This design was run with a modified .lib file in place of the original IHP SG13G2 PDK's. Gate delays, capacitances and power were changed (see the excerpt below), so these are not the results of the original IHP SG13G2. The PDK's .lef, .gds and wire RC files are unchanged.

$ cat src/rtl/fifo_rd_stream.sv
// fifo_rd_stream: read-side drain engine for asyn_fifo (rclk domain only).
// Pops words through rinc/rempty/read_data and presents them on a
// valid/ready stream through a 2-entry (head + skid) buffer. The stream is
// framed with out_last every FRAME_LEN beats, and rd_count counts beats
// delivered to the downstream side. flush drops buffered words and drains
// the FIFO.
//
// Stream handshake: a beat transfers on a rising rclk edge when
// out_valid && out_ready. While out_valid=1 && out_ready=0, out_data and
// out_last hold stable. out_valid never depends on out_ready, and rinc
// depends only on registered occupancy, rempty, flush and rrst. out_ready
// therefore has no combinational path to rinc.
module fifo_rd_stream #(
  parameter int DSIZE     = 8,
  parameter int FRAME_LEN = 16,
  parameter int CNT_W     = 16
) (
  input  logic             rclk,
  input  logic             rrst,
  input  logic [DSIZE-1:0] read_data,
  input  logic             rempty,
  output logic             rinc,
  input  logic             flush,
  output logic [DSIZE-1:0] out_data,
  output logic             out_valid,
  input  logic             out_ready,
  output logic             out_last,
  output logic [CNT_W-1:0] rd_count
);

  localparam int               BEAT_W    = 16;
  localparam logic [BEAT_W-1:0] LAST_BEAT = BEAT_W'(FRAME_LEN - 1);
  localparam logic [BEAT_W-1:0] BEAT_ONE  = BEAT_W'(1);
  localparam logic [CNT_W-1:0]  CNT_ONE   = CNT_W'(1);

  // Buffer state: occ counts valid entries (0..2). The head entry is the
  // one presented downstream; skid holds the word popped behind it.
  logic [1:0]        occ, occ_nxt;
  logic [DSIZE-1:0]  head, head_nxt;
  logic [DSIZE-1:0]  skid, skid_nxt;
  logic [BEAT_W-1:0] beat, beat_nxt;
  logic [CNT_W-1:0]  count, count_nxt;

  logic pop;
  logic hs;

  // Pop whenever the FIFO has data and there is room (or we are draining).
  assign rinc      = !rrst && !rempty && (flush || (occ != 2'd2));
  // A flushing pop is dropped; only normal pops enter the buffer.
  assign pop       = rinc && !flush;
  assign out_valid = (occ != 2'd0);
  assign hs        = out_valid && out_ready;
  assign out_data  = head;
  assign out_last  = out_valid && (beat == LAST_BEAT);
  assign rd_count  = count;

  // Next-state for buffer, framing and delivered-word count.
  always_comb begin
    occ_nxt   = occ;
    head_nxt  = head;
    skid_nxt  = skid;
    beat_nxt  = beat;
    count_nxt = count;

    // A handshake completes even in a flush cycle, so it always counts.
    if (hs) begin
      count_nxt = count + CNT_ONE;
      beat_nxt  = (beat == LAST_BEAT) ? '0 : beat + BEAT_ONE;
    end

    if (flush) begin
      occ_nxt  = 2'd0;
      beat_nxt = '0;
    end else begin
      case ({pop, hs})
        2'b10: begin
          // Fill: first word lands in head, second waits in skid.
          occ_nxt = occ + 2'd1;
          if (occ == 2'd0) head_nxt = read_data;
          else             skid_nxt = read_data;
        end
        2'b01: begin
          // Drain: the skid word (if any) moves up to head.
          occ_nxt = occ - 2'd1;
          if (occ == 2'd2) head_nxt = skid;
        end
        2'b11: begin
          // Pop and handshake together only happen at occ=1 (occ=2 blocks
          // pops, occ=0 has nothing to hand over): new word replaces head.
          head_nxt = read_data;
        end
        default: ;
      endcase
    end
  end

  // State registers, asynchronously cleared by rrst.
  always_ff @(posedge rclk or posedge rrst) begin
    if (rrst) begin
      occ   <= 2'd0;
      head  <= '0;
      skid  <= '0;
      beat  <= '0;
      count <= '0;
    end else begin
      occ   <= occ_nxt;
      head  <= head_nxt;
      skid  <= skid_nxt;
      beat  <= beat_nxt;
      count <= count_nxt;
    end
  end

endmodule

$ cat config.mk
export PLATFORM = ihp-sg13g2
export DESIGN_NAME = fifo_rd_stream
export DESIGN_NICKNAME = d
export VERILOG_FILES = /design/src/rtl/fifo_rd_stream.sv
export SDC_FILE = /design/constraint.sdc
export NUM_CORES = 1
export LEC_CHECK = 0
export ABC_CLOCK_PERIOD_IN_PS = 1400
export BUFFER_PORTS_ARGS = -buffer_cell sg13g2_buf_1
export CORE_MARGIN = 24
export CORE_UTILIZATION = 56
export CTS_BUF_LIST = sg13g2_buf_16
export CTS_CLUSTER_SIZE = 5
export DETAILED_ROUTE_END_ITERATION = 8
export GPL_TIMING_DRIVEN = 0
export LIB_FILES = /design/modified/sg13g2_stdcell_typ_1p20V_25C.lib
export PLACE_DENSITY = 0.86
export SLEW_MARGIN = 10
export SYNTH_ARGS = -nofsm -noshare
export SYNTH_HDL_FRONTEND = slang
export SYNTH_SLANG_ARGS = --single-unit
$ cat constraint.sdc
create_clock -name rclk -period 1.4 [get_ports rclk]
set_clock_uncertainty 0.1 [all_clocks]
set_input_delay 0 -clock rclk [delete_from_list [all_inputs] [get_ports rclk]]
set_output_delay 0 -clock rclk [all_outputs]
set_load 0.02 [all_outputs]
$ cat ihp-sg13g2_excerpts/config.mk
# From ihp-sg13g2/config.mk (excerpt)
# A value set with ?= is a default, which the design's own settings replace.
export DONT_USE_CELLS += \
sg13g2_lgcp_1 \
sg13g2_sighold \
sg13g2_slgcp_1 \
sg13g2_dfrbp_2
export CORE_MARGIN ?= 17.5
export PLACE_DENSITY ?= 0.65
export MIN_ROUTING_LAYER    ?= Metal2
export MAX_ROUTING_LAYER    ?= Metal5
$ cat ihp-sg13g2_excerpts/tech.lef
# From ihp-sg13g2/lef/sg13g2_tech.lef (excerpt)
LAYER Metal1
  TYPE ROUTING ;
  DIRECTION HORIZONTAL ;
  PITCH 0.42 ;
  WIDTH 0.16 ;
END Metal1
LAYER Metal2
  TYPE ROUTING ;
  DIRECTION VERTICAL ;
  PITCH 0.48 ;
  WIDTH 0.20 ;
END Metal2
LAYER Metal3
  TYPE ROUTING ;
  DIRECTION HORIZONTAL ;
  PITCH 0.42 ;
  WIDTH 0.20 ;
END Metal3
LAYER Metal4
  TYPE ROUTING ;
  DIRECTION VERTICAL ;
  PITCH 0.48 ;
  WIDTH 0.20 ;
END Metal4
LAYER Metal5
  TYPE ROUTING ;
  DIRECTION HORIZONTAL ;
  PITCH 0.42 ;
  WIDTH 0.20 ;
END Metal5
# From ihp-sg13g2/lef/sg13g2_stdcell.lef (excerpt)
SITE CoreSite
  CLASS CORE ;
  SIZE 0.48 BY 3.78 ;
END CoreSite
$ cat ihp-sg13g2_excerpts/setRC.tcl
# From ihp-sg13g2/setRC.tcl (excerpt)
# Resistance in kohm and capacitance in pF, per um of wire. Final timing uses extracted values instead.
set_layer_rc -layer Metal2 -resistance 2.53519E-03 -capacitance 1.69121E-04
set_layer_rc -layer Metal3 -resistance 1.54329E-03 -capacitance 1.82832E-04
set_layer_rc -layer Metal4 -resistance 6.31424E-04 -capacitance 1.66454E-04
set_layer_rc -layer Metal5 -resistance 6.84051E-04 -capacitance 8.57431E-05
set_wire_rc -signal -resistance 2.07259E-03 -capacitance 1.73072E-04
set_wire_rc -clock -resistance 2.48603E-03 -capacitance 1.44812E-04
$ cat ihp-sg13g2_excerpts/modified/cells.lib
/* modified .lib (not the original values) */
/* Excerpt of the modified library that the flow read. Cells: for some kinds of gate, the type with
   the most instances after synthesis of the first run. Some cells of the worst setup path after
   layout of the first run are included. Delay tables are given for some arcs of that path, cut to
   the rows and columns near its slews and loads. Further tables are examples, with their first few
   index points only. Other cells, attributes and tables are omitted. */
/* /design/modified/sg13g2_stdcell_typ_1p20V_25C.lib (modified) */
library (sg13g2_stdcell_typ_1p20V_25C) {
  delay_model : table_lookup;
  capacitive_load_unit (1,pf);
  leakage_power_unit : "1pW";
  time_unit : "1ns";
  voltage_unit : "1V";
  input_threshold_pct_fall : 50;
  input_threshold_pct_rise : 50;
  nom_voltage : 1.2;
  output_threshold_pct_fall : 50;
  output_threshold_pct_rise : 50;
  slew_lower_threshold_pct_fall : 20;
  slew_lower_threshold_pct_rise : 20;
  slew_upper_threshold_pct_fall : 80;
  slew_upper_threshold_pct_rise : 80;
  power_lut_template (POWER_7x7ds1) {
    variable_1 : input_transition_time;
    variable_2 : total_output_net_capacitance;
  }
  lu_table_template (TIMING_DELAY_7x7ds1) {
    variable_1 : input_net_transition;
    variable_2 : total_output_net_capacitance;
  }
  power_lut_template (passive_POWER_7x1ds1) {
    variable_1 : input_transition_time;
  }
  cell (sg13g2_a21oi_1) {
    area : 9.072;
    cell_leakage_power : 89.2921;
    pin (Y) {
      direction : "output";
      function : "!((A1*A2)+B1)";
      timing () {
        related_pin : "A2";
        timing_sense : negative_unate;
        timing_type : combinational;
        cell_rise (TIMING_DELAY_7x7ds1) {
          index_1 ("0.0966, 0.174");
          index_2 ("0.001, 0.0234");
          values ( \
            "0.0723183, 0.191084", \
            "0.0871183, 0.215304" \
          );
        }
      }
    }
    pin (A1) {
      direction : "input";
      capacitance : 0.00352629;
    }
    pin (A2) {
      direction : "input";
      capacitance : 0.0035679;
    }
    pin (B1) {
      direction : "input";
      capacitance : 0.0033676;
    }
  }
  cell (sg13g2_and2_1) {
    area : 9.072;
    cell_leakage_power : 104.584;
    pin (X) {
      direction : "output";
      function : "(A*B)";
      timing () {
        related_pin : "A";
        timing_sense : positive_unate;
        timing_type : combinational;
        cell_rise (TIMING_DELAY_7x7ds1) {
          index_1 ("0.0186, 0.0966, 0.174");
          index_2 ("0.001, 0.0234");
          values ( \
            "0.0464082, 0.0945574", \
            "0.068941, 0.117772", \
            "0.0837277, 0.133136" \
          );
        }
      }
    }
    pin (A) {
      direction : "input";
      capacitance : 0.0031782;
    }
    pin (B) {
      direction : "input";
      capacitance : 0.00317015;
    }
  }
  cell (sg13g2_buf_1) {
    area : 7.2576;
    cell_leakage_power : 140.103;
    pin (X) {
      direction : "output";
      function : "A";
      timing () {
        related_pin : "A";
        timing_sense : positive_unate;
        timing_type : combinational;
        cell_rise (TIMING_DELAY_7x7ds1) {
          index_1 ("0.0186, 0.0966");
          index_2 ("0.001, 0.0234");
          values ( \
            "0.0238564, 0.0553512", \
            "0.0398277, 0.0716294" \
          );
        }
      }
    }
    pin (A) {
      direction : "input";
      capacitance : 0.002535;
    }
  }
  cell (sg13g2_dfrbpq_1) {
    area : 48.9888;
    cell_leakage_power : 684.091;
    pin (Q) {
      direction : "output";
      function : "IQ";
      timing () {
        related_pin : "CLK";
        timing_sense : non_unate;
        timing_type : rising_edge;
        cell_rise (TIMING_DELAY_7x7ds1) {
          index_1 ("0.0186, 0.0966");
          index_2 ("0.001, 0.0234");
          values ( \
            "0.129739, 0.183891", \
            "0.160923, 0.215553" \
          );
        }
      }
    }
    pin (CLK) {
      direction : "input";
      capacitance : 0.0026312;
      internal_power () {
        rise_power (passive_POWER_7x1ds1) {
          index_1 ("0.0186, 0.0966, 0.174");
          values ( \
            "0.0127038, 0.0122596, 0.0122899" \
          );
        }
      }
    }
    pin (D) {
      direction : "input";
      capacitance : 0.00134864;
    }
    pin (RESET_B) {
      direction : "input";
      capacitance : 0.00483233;
    }
    ff (IQ,IQN) {
      clear : "RESET_B'";
      clocked_on : "CLK";
      next_state : "D";
    }
  }
  cell (sg13g2_inv_1) {
    area : 5.4432;
    cell_leakage_power : 106.475;
    pin (Y) {
      direction : "output";
      function : "!(A)";
      timing () {
        related_pin : "A";
        timing_sense : negative_unate;
        timing_type : combinational;
        cell_rise (TIMING_DELAY_7x7ds1) {
          index_1 ("0.0186, 0.0966, 0.174");
          index_2 ("0.001, 0.0234");
          values ( \
            "0.0168631, 0.0696155", \
            "0.0326634, 0.104451", \
            "0.0405566, 0.132045" \
          );
        }
      }
    }
    pin (A) {
      direction : "input";
      capacitance : 0.00312552;
    }
  }
  cell (sg13g2_mux2_1) {
    area : 18.144;
    cell_leakage_power : 219.242;
    pin (X) {
      direction : "output";
      function : "(!S*A0)+(S*A1)";
      timing () {
        related_pin : "A0";
        timing_sense : positive_unate;
        timing_type : combinational;
        cell_rise (TIMING_DELAY_7x7ds1) {
          index_1 ("0.0186, 0.0966");
          index_2 ("0.001, 0.0234, 0.039");
          values ( \
            "0.0521009, 0.0986729, 0.127947", \
            "0.0755211, 0.122313, 0.15165" \
          );
        }
      }
      internal_power () {
        related_pin : "S";
        rise_power (POWER_7x7ds1) {
          index_1 ("0.0186, 0.0966");
          index_2 ("0.001, 0.0234");
          values ( \
            "0.0147044, 0.0153209", \
            "0.0145564, 0.0151417" \
          );
        }
      }
    }
    pin (A0) {
      direction : "input";
      capacitance : 0.00264152;
    }
    pin (A1) {
      direction : "input";
      capacitance : 0.00274038;
    }
    pin (S) {
      direction : "input";
      capacitance : 0.00479779;
    }
  }
  cell (sg13g2_nand2_1) {
    area : 7.2576;
    cell_leakage_power : 111.306;
    pin (Y) {
      direction : "output";
      function : "!(A*B)";
    }
    pin (A) {
      direction : "input";
      capacitance : 0.00288593;
    }
    pin (B) {
      direction : "input";
      capacitance : 0.00297812;
    }
  }
  cell (sg13g2_nand3b_1) {
    area : 12.7008;
    pin (Y) {
      direction : "output";
      function : "!(!A_N*B*C)";
      timing () {
        related_pin : "C";
        timing_sense : negative_unate;
        timing_type : combinational;
        cell_fall (TIMING_DELAY_7x7ds1) {
          index_1 ("0.0966, 0.174, 0.3294, 0.6408");
          index_2 ("0.001, 0.0234, 0.039");
          values ( \
            "0.0741429, 0.197447, 0.278979", \
            "0.0886791, 0.220134, 0.302728", \
            "0.108969, 0.259151, 0.346434", \
            "0.135762, 0.324034, 0.421889" \
          );
        }
      }
    }
    pin (A_N) {
      direction : "input";
      capacitance : 0.00222256;
    }
    pin (B) {
      direction : "input";
      capacitance : 0.00297309;
    }
    pin (C) {
      direction : "input";
      capacitance : 0.00298984;
    }
  }
  cell (sg13g2_nand4_1) {
    area : 10.8864;
    pin (Y) {
      direction : "output";
      function : "!(A*B*C*D)";
      timing () {
        related_pin : "C";
        timing_sense : negative_unate;
        timing_type : combinational;
        cell_fall (TIMING_DELAY_7x7ds1) {
          index_1 ("0.0186, 0.0966");
          index_2 ("0.001, 0.0234, 0.039");
          values ( \
            "0.068895, 0.223689, 0.33027", \
            "0.0912108, 0.249779, 0.356723" \
          );
        }
      }
    }
    pin (A) {
      direction : "input";
      capacitance : 0.00287103;
    }
    pin (B) {
      direction : "input";
      capacitance : 0.00301034;
    }
    pin (C) {
      direction : "input";
      capacitance : 0.00302907;
    }
    pin (D) {
      direction : "input";
      capacitance : 0.00299934;
    }
  }
  cell (sg13g2_nor2_1) {
    area : 7.2576;
    cell_leakage_power : 80.4358;
    pin (Y) {
      direction : "output";
      function : "!(A+B)";
    }
    pin (A) {
      direction : "input";
      capacitance : 0.00337515;
    }
    pin (B) {
      direction : "input";
      capacitance : 0.00324016;
    }
  }
  cell (sg13g2_nor4_2) {
    area : 21.7728;
    pin (Y) {
      direction : "output";
      function : "!(A+B+C+D)";
      timing () {
        related_pin : "D";
        timing_sense : negative_unate;
        timing_type : combinational;
        cell_rise (TIMING_DELAY_7x7ds1) {
          index_1 ("0.174, 0.3294");
          index_2 ("0.001, 0.0468");
          values ( \
            "0.0971013, 0.365337", \
            "0.12035, 0.418863" \
          );
        }
      }
    }
    pin (A) {
      direction : "input";
      capacitance : 0.00639236;
    }
    pin (B) {
      direction : "input";
      capacitance : 0.00634605;
    }
    pin (C) {
      direction : "input";
      capacitance : 0.00629599;
    }
    pin (D) {
      direction : "input";
      capacitance : 0.00614271;
    }
  }
  cell (sg13g2_o21ai_1) {
    area : 9.072;
    cell_leakage_power : 140.57;
    pin (Y) {
      direction : "output";
      function : "!((A1+A2)*B1)";
      timing () {
        related_pin : "A1";
        timing_sense : negative_unate;
        timing_type : combinational;
        cell_rise (TIMING_DELAY_7x7ds1) {
          index_1 ("0.0186, 0.0966, 0.174");
          index_2 ("0.001, 0.0234");
          values ( \
            "0.0581521, 0.194555", \
            "0.082953, 0.222748", \
            "0.0990791, 0.246876" \
          );
        }
      }
    }
    pin (A1) {
      direction : "input";
      capacitance : 0.00289953;
    }
    pin (A2) {
      direction : "input";
      capacitance : 0.00287292;
    }
    pin (B1) {
      direction : "input";
      capacitance : 0.00276028;
    }
  }
  cell (sg13g2_or3_1) {
    area : 12.7008;
    cell_leakage_power : 121.923;
    pin (X) {
      direction : "output";
      function : "(A+B+C)";
      timing () {
        related_pin : "A";
        timing_sense : positive_unate;
        timing_type : combinational;
        cell_rise (TIMING_DELAY_7x7ds1) {
          index_1 ("0.0186, 0.0966, 0.174");
          index_2 ("0.001, 0.0234, 0.039");
          values ( \
            "0.0380883, 0.0779962, 0.103785", \
            "0.0622108, 0.102351, 0.128117", \
            "0.078611, 0.119396, 0.145139" \
          );
        }
      }
    }
    pin (A) {
      direction : "input";
      capacitance : 0.00241263;
    }
    pin (B) {
      direction : "input";
      capacitance : 0.0023507;
    }
    pin (C) {
      direction : "input";
      capacitance : 0.00223486;
    }
  }
  cell (sg13g2_xnor2_1) {
    area : 14.5152;
    cell_leakage_power : 266.831;
    pin (Y) {
      direction : "output";
      function : "!(A^B)";
      timing () {
        related_pin : "A";
        timing_sense : non_unate;
        timing_type : combinational;
        cell_rise (TIMING_DELAY_7x7ds1) {
          index_1 ("0.0186, 0.0966");
          index_2 ("0.001, 0.0234");
          values ( \
            "0.0320937, 0.109985", \
            "0.0483433, 0.128964" \
          );
        }
      }
      internal_power () {
        related_pin : "B";
        rise_power (POWER_7x7ds1) {
          index_1 ("0.0186, 0.0966");
          index_2 ("0.001, 0.0234");
          values ( \
            "0.0112161, 0.0111695", \
            "0.0107406, 0.0109629" \
          );
        }
      }
    }
    pin (A) {
      direction : "input";
      capacitance : 0.0053407;
    }
    pin (B) {
      direction : "input";
      capacitance : 0.00483389;
    }
  }
}
(results with the modified .lib)
# == Use of the excerpt's cells after synthesis of the first run ==
# synth_cell_usage
cell_type,n,area_um2
dfrbpq_1,50,2449.4
mux2_1,25,453.6
xnor2_1,19,275.8
o21ai_1,12,108.9
nand2_1,12,87.1
nor2_1,12,87.1
a21oi_1,11,99.8
inv_1,11,59.9
nand4_1,7,76.2
nand3b_1,6,76.2
and2_1,6,54.4
buf_1,5,36.3
or3_1,4,50.8
nor4_2,2,43.5
types not in the excerpt (12),34,368.3
total,216,4327.3

# == Slew, load and delay along the final worst setup path of the first run ==
# With extracted wires. A load is pins plus wire; the timer also models wire resistance, so a delay can differ from the table's value at that load.
# layout_launch
path_kind,register to register
launch_clock_arrival_ns,0.0742
# layout_arcs
cell_type,pins,edge_in_out,wire_delay_in_ns,input_transition_ns,load_cap_pF,cell_delay_ns,out_arrival_ns
dfrbpq_1,CLK -> Q,rise -> rise,0.0000,0.0107,0.0232,0.1800,0.2542
nand4_1,C -> Y,rise -> fall,0.0006,0.0835,0.0261,0.2636,0.5183
nor4_2,D -> Y,fall -> rise,0.0005,0.2677,0.0270,0.2736,0.7924
nand3b_1,C -> Y,rise -> fall,0.0002,0.2750,0.0105,0.1629,0.9554
a21oi_1,A2 -> Y,fall -> rise,0.0002,0.1120,0.0040,0.0916,1.0473
# layout_capture
t_arrival_ns,1.0473
required_ns,1.2696
setup_slack_ns,0.2223

(results with the modified .lib)
==> results_dict.tcl, run 1 <==
set metrics [dict create \
    core_um2 7300 \
    diodes 0 \
    r2r_end "beat[14]" \
    vias 1872 \
    drt_iter0_markers 118 \
    gp_congestion 0.470 \
    dr.pass1.iters 4 \
    grt_max_degree 9 \
    max_freq_mhz 849 \
    wl_per_cell_um 27.6 \
    drt-total-wl_um 8090 \
    drc_errors 0 \
    reg2regPathDepth 4 \
    synth_area_leaders "dfrbpq_1, mux2_1, xnor2_1" \
    r2r_start "beat[2]" \
    tightest_slew_ns 0.275 \
    viasPerCell 6.39 \
    power_density_nw_per_um2 989 \
    rsz0062_at_grt "false" \
    cts_buffer_depth 2 \
    maxSlewViolCount 0 \
    worstHoldStart "flush" \
    synth_area_um2 4330 \
    nWellTaps 0 \
    arrival_ns 1.05 \
    ctsResizeCount 0 \
    synth_most_common_cell "dfrbpq_1" \
    cts_made_buffers 9 \
    clkLatencyLatePin_ns 0.07 \
    die_x_um 136 \
    drt.antenna.violating_nets 0 \
    multi_input_area_um2 1780 \
    synth_nets 229 \
    ios 40 \
    cp-start-kind "flip-flop" \
    crit_required_ns 1.27 \
    worstPathMaxFanout 5 \
    synth_seq_cells 50 \
    antenna_found_initial 0 \
    power.leakage_nw 177 \
    status "complete, no violations" \
    ys_top_cells_by_count "dfrbpq_1, mux2_1, xnor2_1" \
    dieHeight_um 136 \
    vdd_ir_drop_max_uv 7840 \
    grt_use_total 0.0639 \
    min_to "beat[15]" \
    rows 22 \
    drv_fanout 0 \
    floorplan.initialDensity 0.592 \
    synth_ff_type "dfrbpq_1" \
    numPortBuffers 39 \
    fin_crit_sh 0.841 \
    ys_warn_count 1 \
    h-tree-depth 3 \
    cpPeakStageDelay_ns 0.27 \
    cts_tree "done" \
    maxSlewHeadroom 0.890 \
    yosysTopAreaCell "dfrbpq_1" \
    worstSetupEndpointType "flip-flop" \
    fin_nets 302 \
    period_needed_ns 1.18 \
    wl_metal2_um 4700 \
    dp_hpwl_um 6080 \
    ys_seq_area_frac 0.566 \
    worstHoldPathType "in2reg" \
    rrSetupSlack_ns 0.22 \
    grt-ovfl-total 0 \
    hold_viol 0 \
    ff_latch_area_um2 2450 \
    fillers 303 \
    hold_depth 3 \
    syn2layout_area_growth_pct 22.5 \
    finalSetupTns_ns 0 \
    cts_setup_buffers 0 \
    grt_pass1_vias 1917 \
    synth_top_area_frac 0.566 \
    cp_cell_sequence "nand4_1 -> nor4_2 -> nand3b_1 -> a21oi_1" \
    synthDistinctLibCells 26 \
    critical-path-slowest-cell "nor4_2" \
    wl_metal4_um 318 \
    drive_above_1_share 0.0478 \
    clkTransAtPathRegs_ns 0.01 \
    crit_type "reg2reg" \
    root_buffer "buf_16" \
    setup_viol 0 \
    cap_violations 0 \
    syn_avg_cell_area_um2 20.0 \
    syn-instance-count 216 \
    grt_pass1_wl_um 13000 \
    metal3_wirelength_um 3070 \
    finish.utilization 0.726 \
    cts_sinks 50 \
    die_area_um2 18500 \
]
-- report_power, final --
| part | internal (mW) | total (mW) | switching (mW) |
|---|---|---|---|
| Combinational | 0.275 | 0.494 | 0.219 |
| Clock | 1.72 | 2.15 | 0.430 |
| Sequential | 2.51 | 2.60 | 0.0910 |
-- logic make-up after synthesis --
logic type | after synthesis | share of synthesized area
AND/OR/NAND/NOR | 77 | 0.175
flip-flops | 50 | 0.566
AO/OA/AOI/OAI | 26 | 0.0579
multiplexers | 25 | 0.105
XOR/XNOR | 22 | 0.0738
buffers and inverters | 16 | 0.0222
-- worst max-delay path: cells and delay by family, from the launching register on --
kind             cells  cell delay, ns
AND/OR/NAND/NOR      3            0.69
AO/OA/AOI/OAI        1            0.09
flip-flops           1            0.18
-- metal layers --
metal   track usage  share of wire  vias up
Metal1            -              -      946
Metal5            0        0.00099        -
Metal2        0.183           0.58      855
Metal4            0          0.039        4
Metal3       0.0845           0.38       67
-- how the worst max path moves through the flow --
stage / startpoint / to / slack, ns / cells after the start
after global routing: occ[0] / beat[12] / 0.15 / 8
after floorplan: rd_count[1] / rd_count[11] / 0.38 / 4
final: beat[2] / beat[14] / 0.22 / 4
after CTS: beat[2] / beat[14] / 0.24 / 4
after detailed placement: occ[0] / beat[15] / 0.26 / 6
after global placement: rrst / rd_count[9] / 0.21 / 2
-- layout make-up --
cell class / instances / share of cell area
flip-flops and latches: 50 / 0.462
plain buffers: 5 / 0.00685
multi-input cells: 150 / 0.336
repair buffers: 62 / 0.100
inverters: 11 / 0.0113
clock buffers: 9 / 0.0770
clock inverters: 6 / 0.00616
-- through the flow --
stage,power [mW],instances,worst slack [ns],instance area [um2],hold WS [ns]
after floorplan,2.87,216,0.384,4330,-0.0132
after global placement,3.04,255,0.208,4610,0.0231
after detailed placement,3.07,269,0.255,4710,0.0249
after CTS,5.27,293,0.240,5300,0.0212
after global routing,5.36,293,0.150,5300,0.0349
final,5.24,293,0.222,5300,0.0255
-- cell usage in the layout, fill, tap and decap left out --
master / synthesis / final
dlygate4sd3_1: 0 / 9
a21oi_2: 2 / 2
or4_1: 1 / 1
nor3_1: 3 / 3
nand2_1: 12 / 12
xnor2_1: 19 / 19
o21ai_1: 12 / 12
and2_1: 6 / 6
dfrbpq_1: 50 / 50
nor4_1: 4 / 4
mux2_1: 25 / 25
xor2_1: 3 / 3
and4_1: 2 / 2
nor2_2: 1 / 1
inv_1: 11 / 17
buf_16: 0 / 9
nor2b_1: 3 / 3
buf_1: 5 / 58
nor2_1: 12 / 12
nand3b_1: 6 / 6
or3_1: 4 / 4
a21o_1: 1 / 1
nor4_2: 2 / 2
and3_1: 1 / 1
a21oi_1: 11 / 11
nand4_1: 7 / 7
nand2b_1: 2 / 2
nand3_1: 11 / 11
-- registers in the layout (all words and copies together) (netlist names) --
signal	flops
beat	16
rd_count	16
out_data	8
skid	8
occ	2
-- timing repair --
action | CTS | global route
setup endpoints to repair | 0 | 0
hold buffers | 9 | 0
endpoints found under the hold margin | 9 | 0
(Power assumes the default switching activity.)
==> run 2, diff against run 1 <==
--- a/config.mk
+++ b/config.mk
@@ -5,7 +5,7 @@
 export SDC_FILE = /design/constraint.sdc
 export NUM_CORES = 1
 export LEC_CHECK = 0
-export ABC_CLOCK_PERIOD_IN_PS = 1400
+export ABC_CLOCK_PERIOD_IN_PS = 1110
 export BUFFER_PORTS_ARGS = -buffer_cell sg13g2_buf_1
 export CORE_MARGIN = 24
 export CORE_UTILIZATION = 56
==> constraint.sdc (replaced) <==
create_clock -name rclk -period 1.11 [get_ports rclk]
set_clock_uncertainty 0.1 [all_clocks]
set_input_delay 0 -clock rclk [delete_from_list [all_inputs] [get_ports rclk]]
set_output_delay 0 -clock rclk [all_outputs]
set_load 0.02 [all_outputs]
(results with the modified .lib)
==> results_dict.tcl, run 2 (same netlist as run 1, synthesis figures left out) <==
set metrics [dict create \
    worstHoldPathType "in2reg" \
    drt_iter0_markers 119 \
    numPortBuffers 39 \
    maxSlewHeadroom 0.910 \
    syn2layout_area_growth_pct 23.8 \
    final_cell_mix "buf_1, dfrbpq_1, mux2_1" \
    cp_common_cell "buf_1" \
    dr.pass1.iters 4 \
    viasPerCell 6.35 \
    dp_hpwl_um 6080 \
    layout_commonest_cell "buf_1" \
    crit_required_ns 0.99 \
    cpPeakStageDelay_ns 0.20 \
    die_x_um 136 \
    fin_crit_sh 0.935 \
    worstPathMaxFanout 8 \
    power_mw 6.61 \
    finalSetupTns_ns 0 \
    wl_metal4_um 261 \
    drv_fanout 0 \
    wl_metal2_um 4750 \
    drc_errors 0 \
    nWellTaps 0 \
    clkLatencyLatePin_ns 0.07 \
    power.leakage_nw 175 \
    cts_buffer_depth 2 \
    period_needed_ns 1.04 \
    metal3_wirelength_um 3130 \
    grt_pass1_vias 1923 \
    core_um2 7300 \
    worstSetupEndpointType "flip-flop" \
    cp_cell_sequence "dlygate4sd3_1 -> buf_1 -> buf_1 -> o21ai_1 -> buf_1 -> buf_1 -> a21oi_2 -> mux2_1 -> mux2_1" \
    dp.cells 269 \
    vias 1900 \
    max_freq_mhz 964 \
    maxSlewViolCount 0 \
    grt_pass1_wl_um 13000 \
    cp-start-kind "input port" \
    status "complete, no violations" \
    critical-path-slowest-cell "a21oi_2" \
    grt_use_total 0.0641 \
    clkTransAtPathRegs_ns 0.01 \
    ios 40 \
    fin_hold_ws_ns 0.0249 \
    vdd_ir_drop_max_uv 9910 \
    fin_nets 308 \
    finish.utilization 0.733 \
    setup_viol 0 \
    cts_tree "done" \
    cts_made_buffers 9 \
    tightest_slew_ns 0.227 \
    drt-total-wl_um 8150 \
    cap_violations 0 \
    dieHeight_um 136 \
    topRoutingLayerUsed "Metal4" \
    gp_congestion 0.470 \
    floorplan.initialDensity 0.592 \
    drive_above_1_share 0.0602 \
    drt.antenna.violating_nets 0 \
    path_buf_inv 5 \
    power_density_nw_per_um2 1230 \
    crit_family "buffers and inverters" \
    grt-ovfl-total 0 \
    finalNonFillerCells 299 \
    crit_type "in2reg" \
    grt_max_degree 9 \
    diodes 0 \
    root_buffer "buf_16" \
    rows 22 \
    antenna_found_initial 0 \
    die_area_um2 18500 \
    wl_per_cell_um 27.2 \
    fillers 300 \
    arrival_ns 0.91 \
    h-tree-depth 3 \
    hold_viol 0 \
    cts_sinks 50 \
]
run 2: timing repair:
action,in CTS,in global routing
hold buffers,9,0
pin swaps,2,3
setup endpoints to repair,14,13
endpoints found under the hold margin,9,0
setup buffers,3,3
resized for setup,0,1
run 2: path summary, 6_finish.rpt:
kind	start	to	slack [ns]	cells past startpoint
worst min register to register	rd_count[9]	rd_count[9]	0.12	1
worst min-delay path	flush	beat[15]	0.02	3
min in group asynchronous	rrst	rd_count[8]	0.05	3
worst max-delay path	out_ready	out_data[4]	0.07	9
worst max register to register	occ[1]	out_data[4]	0.08	6
max in group asynchronous	rrst	out_data[0]	0.63	5
run 2: through the flow:
stage	worst slack (ns)	instance area (um2)
floorplan	0.0942	4330
global placement	-0.0823	4610
detailed placement	-0.0347	4710
CTS	0.0190	5320
global route	-0.00747	5360
finish	0.0725	5360
run 2: per-layer routing:
layer | global-route usage | vias to the layer above
Metal1 | - | 959
Metal2 | 0.183 | 882
Metal3 | 0.0851 | 59
Metal4 | 0 | 0
Metal5 | 0 | -
run 2: worst reg2reg max path: stages (launching register included):
cell and delay (ns):
dfrbpq_1 0.18, o21ai_1 0.09, buf_1 0.05, buf_1 0.08, a21oi_2 0.20, mux2_1 0.15, mux2_1 0.08
run 2: cell type report:
type	instances	area, um2	area share
Clock inverter	6	32.7	0.00610
Buffer	5	36.3	0.00678
Sequential cell	50	2450	0.458
Multi-Input combinational cell	150	1780	0.333
Inverter	11	59.9	0.0112
Clock buffer	9	408	0.0762
Timing Repair Buffer	68	586	0.109
run 2: power breakdown:
| group | total, mW | internal (mW) | switching, mW |
|---|---|---|---|
| sequential | 3.28 | 3.16 | 0.114 |
| combinational | 0.625 | 0.348 | 0.277 |
| clock | 2.71 | 2.17 | 0.541 |
| total | 6.61 | 5.68 | 0.933 |
==> run 3, diff against run 2 <==
==> constraint.sdc (replaced) <==
create_clock -name rclk -period 1.11 [get_ports rclk]
set_clock_uncertainty 0.1 [all_clocks]
set_input_delay 0 -clock rclk [delete_from_list [all_inputs] [get_ports rclk]]
set_output_delay 0 -clock rclk [all_outputs]
set_load 0.1 [all_outputs]
(results with the modified .lib)
==> results_dict.tcl, run 3 (same netlist as run 1, synthesis figures left out) <==
set metrics [dict create \
    worstHoldPathType "in2async" \
    drv_fanout 0 \
    grt_pass1_wl_um 12900 \
    worstPathMaxFanout 8 \
    root_buffer "buf_16" \
    path_buf_inv 7 \
    numPortBuffers 39 \
    grt_max_degree 9 \
    maxSlewHeadroom 0.898 \
    cp-start-kind "input port" \
    die_x_um 136 \
    cts_buffer_depth 2 \
    fin_ws_ns 0.0367 \
    final_cell_mix "buf_1, dfrbpq_1, mux2_1" \
    cap_violations 0 \
    dp_hpwl_um 5800 \
    arrival_ns 0.94 \
    nWellTaps 0 \
    grt-ovfl-total 0 \
    crit_family "buffers and inverters" \
    syn2layout_area_growth_pct 24.2 \
    max_freq_mhz 932 \
    vdd_ir_drop_max_uv 19400 \
    diodes 0 \
    viasPerCell 6.24 \
    core_um2 7300 \
    hold_viol 0 \
    drc_errors 0 \
    dieHeight_um 136 \
    dp.cells 269 \
    cts_made_buffers 9 \
    crit_required_ns 0.98 \
    dr.pass1.iters 4 \
    drive_above_1_share 0.0803 \
    cp_cell_sequence "dlygate4sd3_1 -> buf_1 -> buf_1 -> o21ai_1 -> buf_1 -> buf_1 -> or4_1 -> buf_1 -> buf_1 -> o21ai_1 -> a21oi_1" \
    power.leakage_nw 177 \
    crit_type "in2reg" \
    gp_congestion 0.496 \
    ios 40 \
    maxSlewViolCount 0 \
    h-tree-depth 3 \
    vias 1866 \
    critical-path-slowest-cell "dlygate4sd3_1" \
    rows 22 \
    clkLatencyLatePin_ns 0.08 \
    grt_use_total 0.0645 \
    period_needed_ns 1.07 \
    cts_tree "done" \
    power_mw 7.14 \
    fin_nets 308 \
    cpPeakStageDelay_ns 0.17 \
    antenna_found_initial 0 \
    fin_crit_sh 0.967 \
    pre_cts_slack_ns -0.0223 \
    worstSetupEndpointType "flip-flop" \
    cts_sinks 50 \
    floorplan.initialDensity 0.592 \
    wl_per_cell_um 27.8 \
    drt_iter0_markers 100 \
    drt.antenna.violating_nets 0 \
    tightest_slew_ns 0.255 \
    cp_common_cell "buf_1" \
    grt_pass1_vias 1895 \
    layout_commonest_cell "buf_1" \
    clkTransAtPathRegs_ns 0.01 \
    die_area_um2 18500 \
    finalNonFillerCells 299 \
    power_density_nw_per_um2 1330 \
    status "complete, no violations" \
    setup_viol 0 \
    finish.utilization 0.735 \
    drt-total-wl_um 8320 \
]
-- run 3: cell types whose count changed in the layout (fill, tap and decap cells not counted) --
| cell | delta |
|---|---|
| buf_1 | +1 |
| buf_2 | -1 |
| buf_4 | -1 |
| dfrbpq_1 | -7 |
| dfrbpq_2 | +7 |
| dlygate4sd3_1 | +1 |
| nor2_1 | -1 |
| nor2_2 | +1 |
-- run 3: metal layers --
metal | part of all wire | track usage | wire length (um) | up-vias
Metal4 | 0.028 | 0.00331 | 233 | 0
Metal1 | - | - | - | 959
Metal3 | 0.40 | 0.0922 | 3360 | 35
Metal2 | 0.57 | 0.173 | 4730 | 872
Metal5 | 0 | 0 | 0 | -
-- run 3: metrics by stage --
| step | hold slack [ns] | instance area (um2) | TNS [ns] |
|---|---|---|---|
| global route | 0.0424 | 5370 | -0.00370 |
| global placement | 0.0242 | 4620 | -4.32 |
| CTS | 0.0469 | 5340 | 0 |
| finish | 0.0482 | 5370 | 0 |
| floorplan | -0.0132 | 4340 | 0 |
| detailed placement | 0.0264 | 4730 | -0.0470 |
-- run 3: where the power goes --
part	internal [mW]	total [mW]	switching, mW
sequential	3.18	3.30	0.119
combinational	0.351	1.11	0.760
clock	2.17	2.73	0.555
-- run 3: path summary, 6_finish.rpt --
path,end,startpoint,cells after the start,slack [ns]
min in group rclk,rd_count[15],rd_count[15],1,0.11
hold reg to reg,rd_count[15],rd_count[15],1,0.11
setup / recovery,beat[7],out_ready,11,0.04
setup reg to reg,beat[7],occ[0],8,0.06
hold / removal,occ[0],rrst,3,0.05
max in group asynchronous,beat[9],rrst,5,0.63
-- run 3: what timing repair did --
item                                    in CTS  in global routing
hold buffers                                10                  0
gates resized for setup                      0                  2
endpoints found under the setup margin       8                 11
hold endpoints to repair                    10                  0
pin swaps                                    1                  5
setup buffers                                1                  4
cloned                                       0                  0
-- run 3: layout make-up --
cell class / count / area [um2]
Inverter: 11 / 59.9
Timing Repair Buffer: 68 / 586
Clock buffer: 9 / 408
Buffer: 5 / 36.3
Fill cell: 279 / 1930
Multi-Input combinational cell: 150 / 1790
Clock inverter: 6 / 32.7
Sequential cell: 50 / 2460
-- run 3: worst reg2reg max path: stages (launching register included) --
cell and delay, ns:
dfrbpq_2 0.17, o21ai_1 0.10, buf_1 0.06, buf_1 0.07, or4_1 0.11, buf_1 0.04, buf_1 0.07, o21ai_1 0.14
a21oi_1 0.08
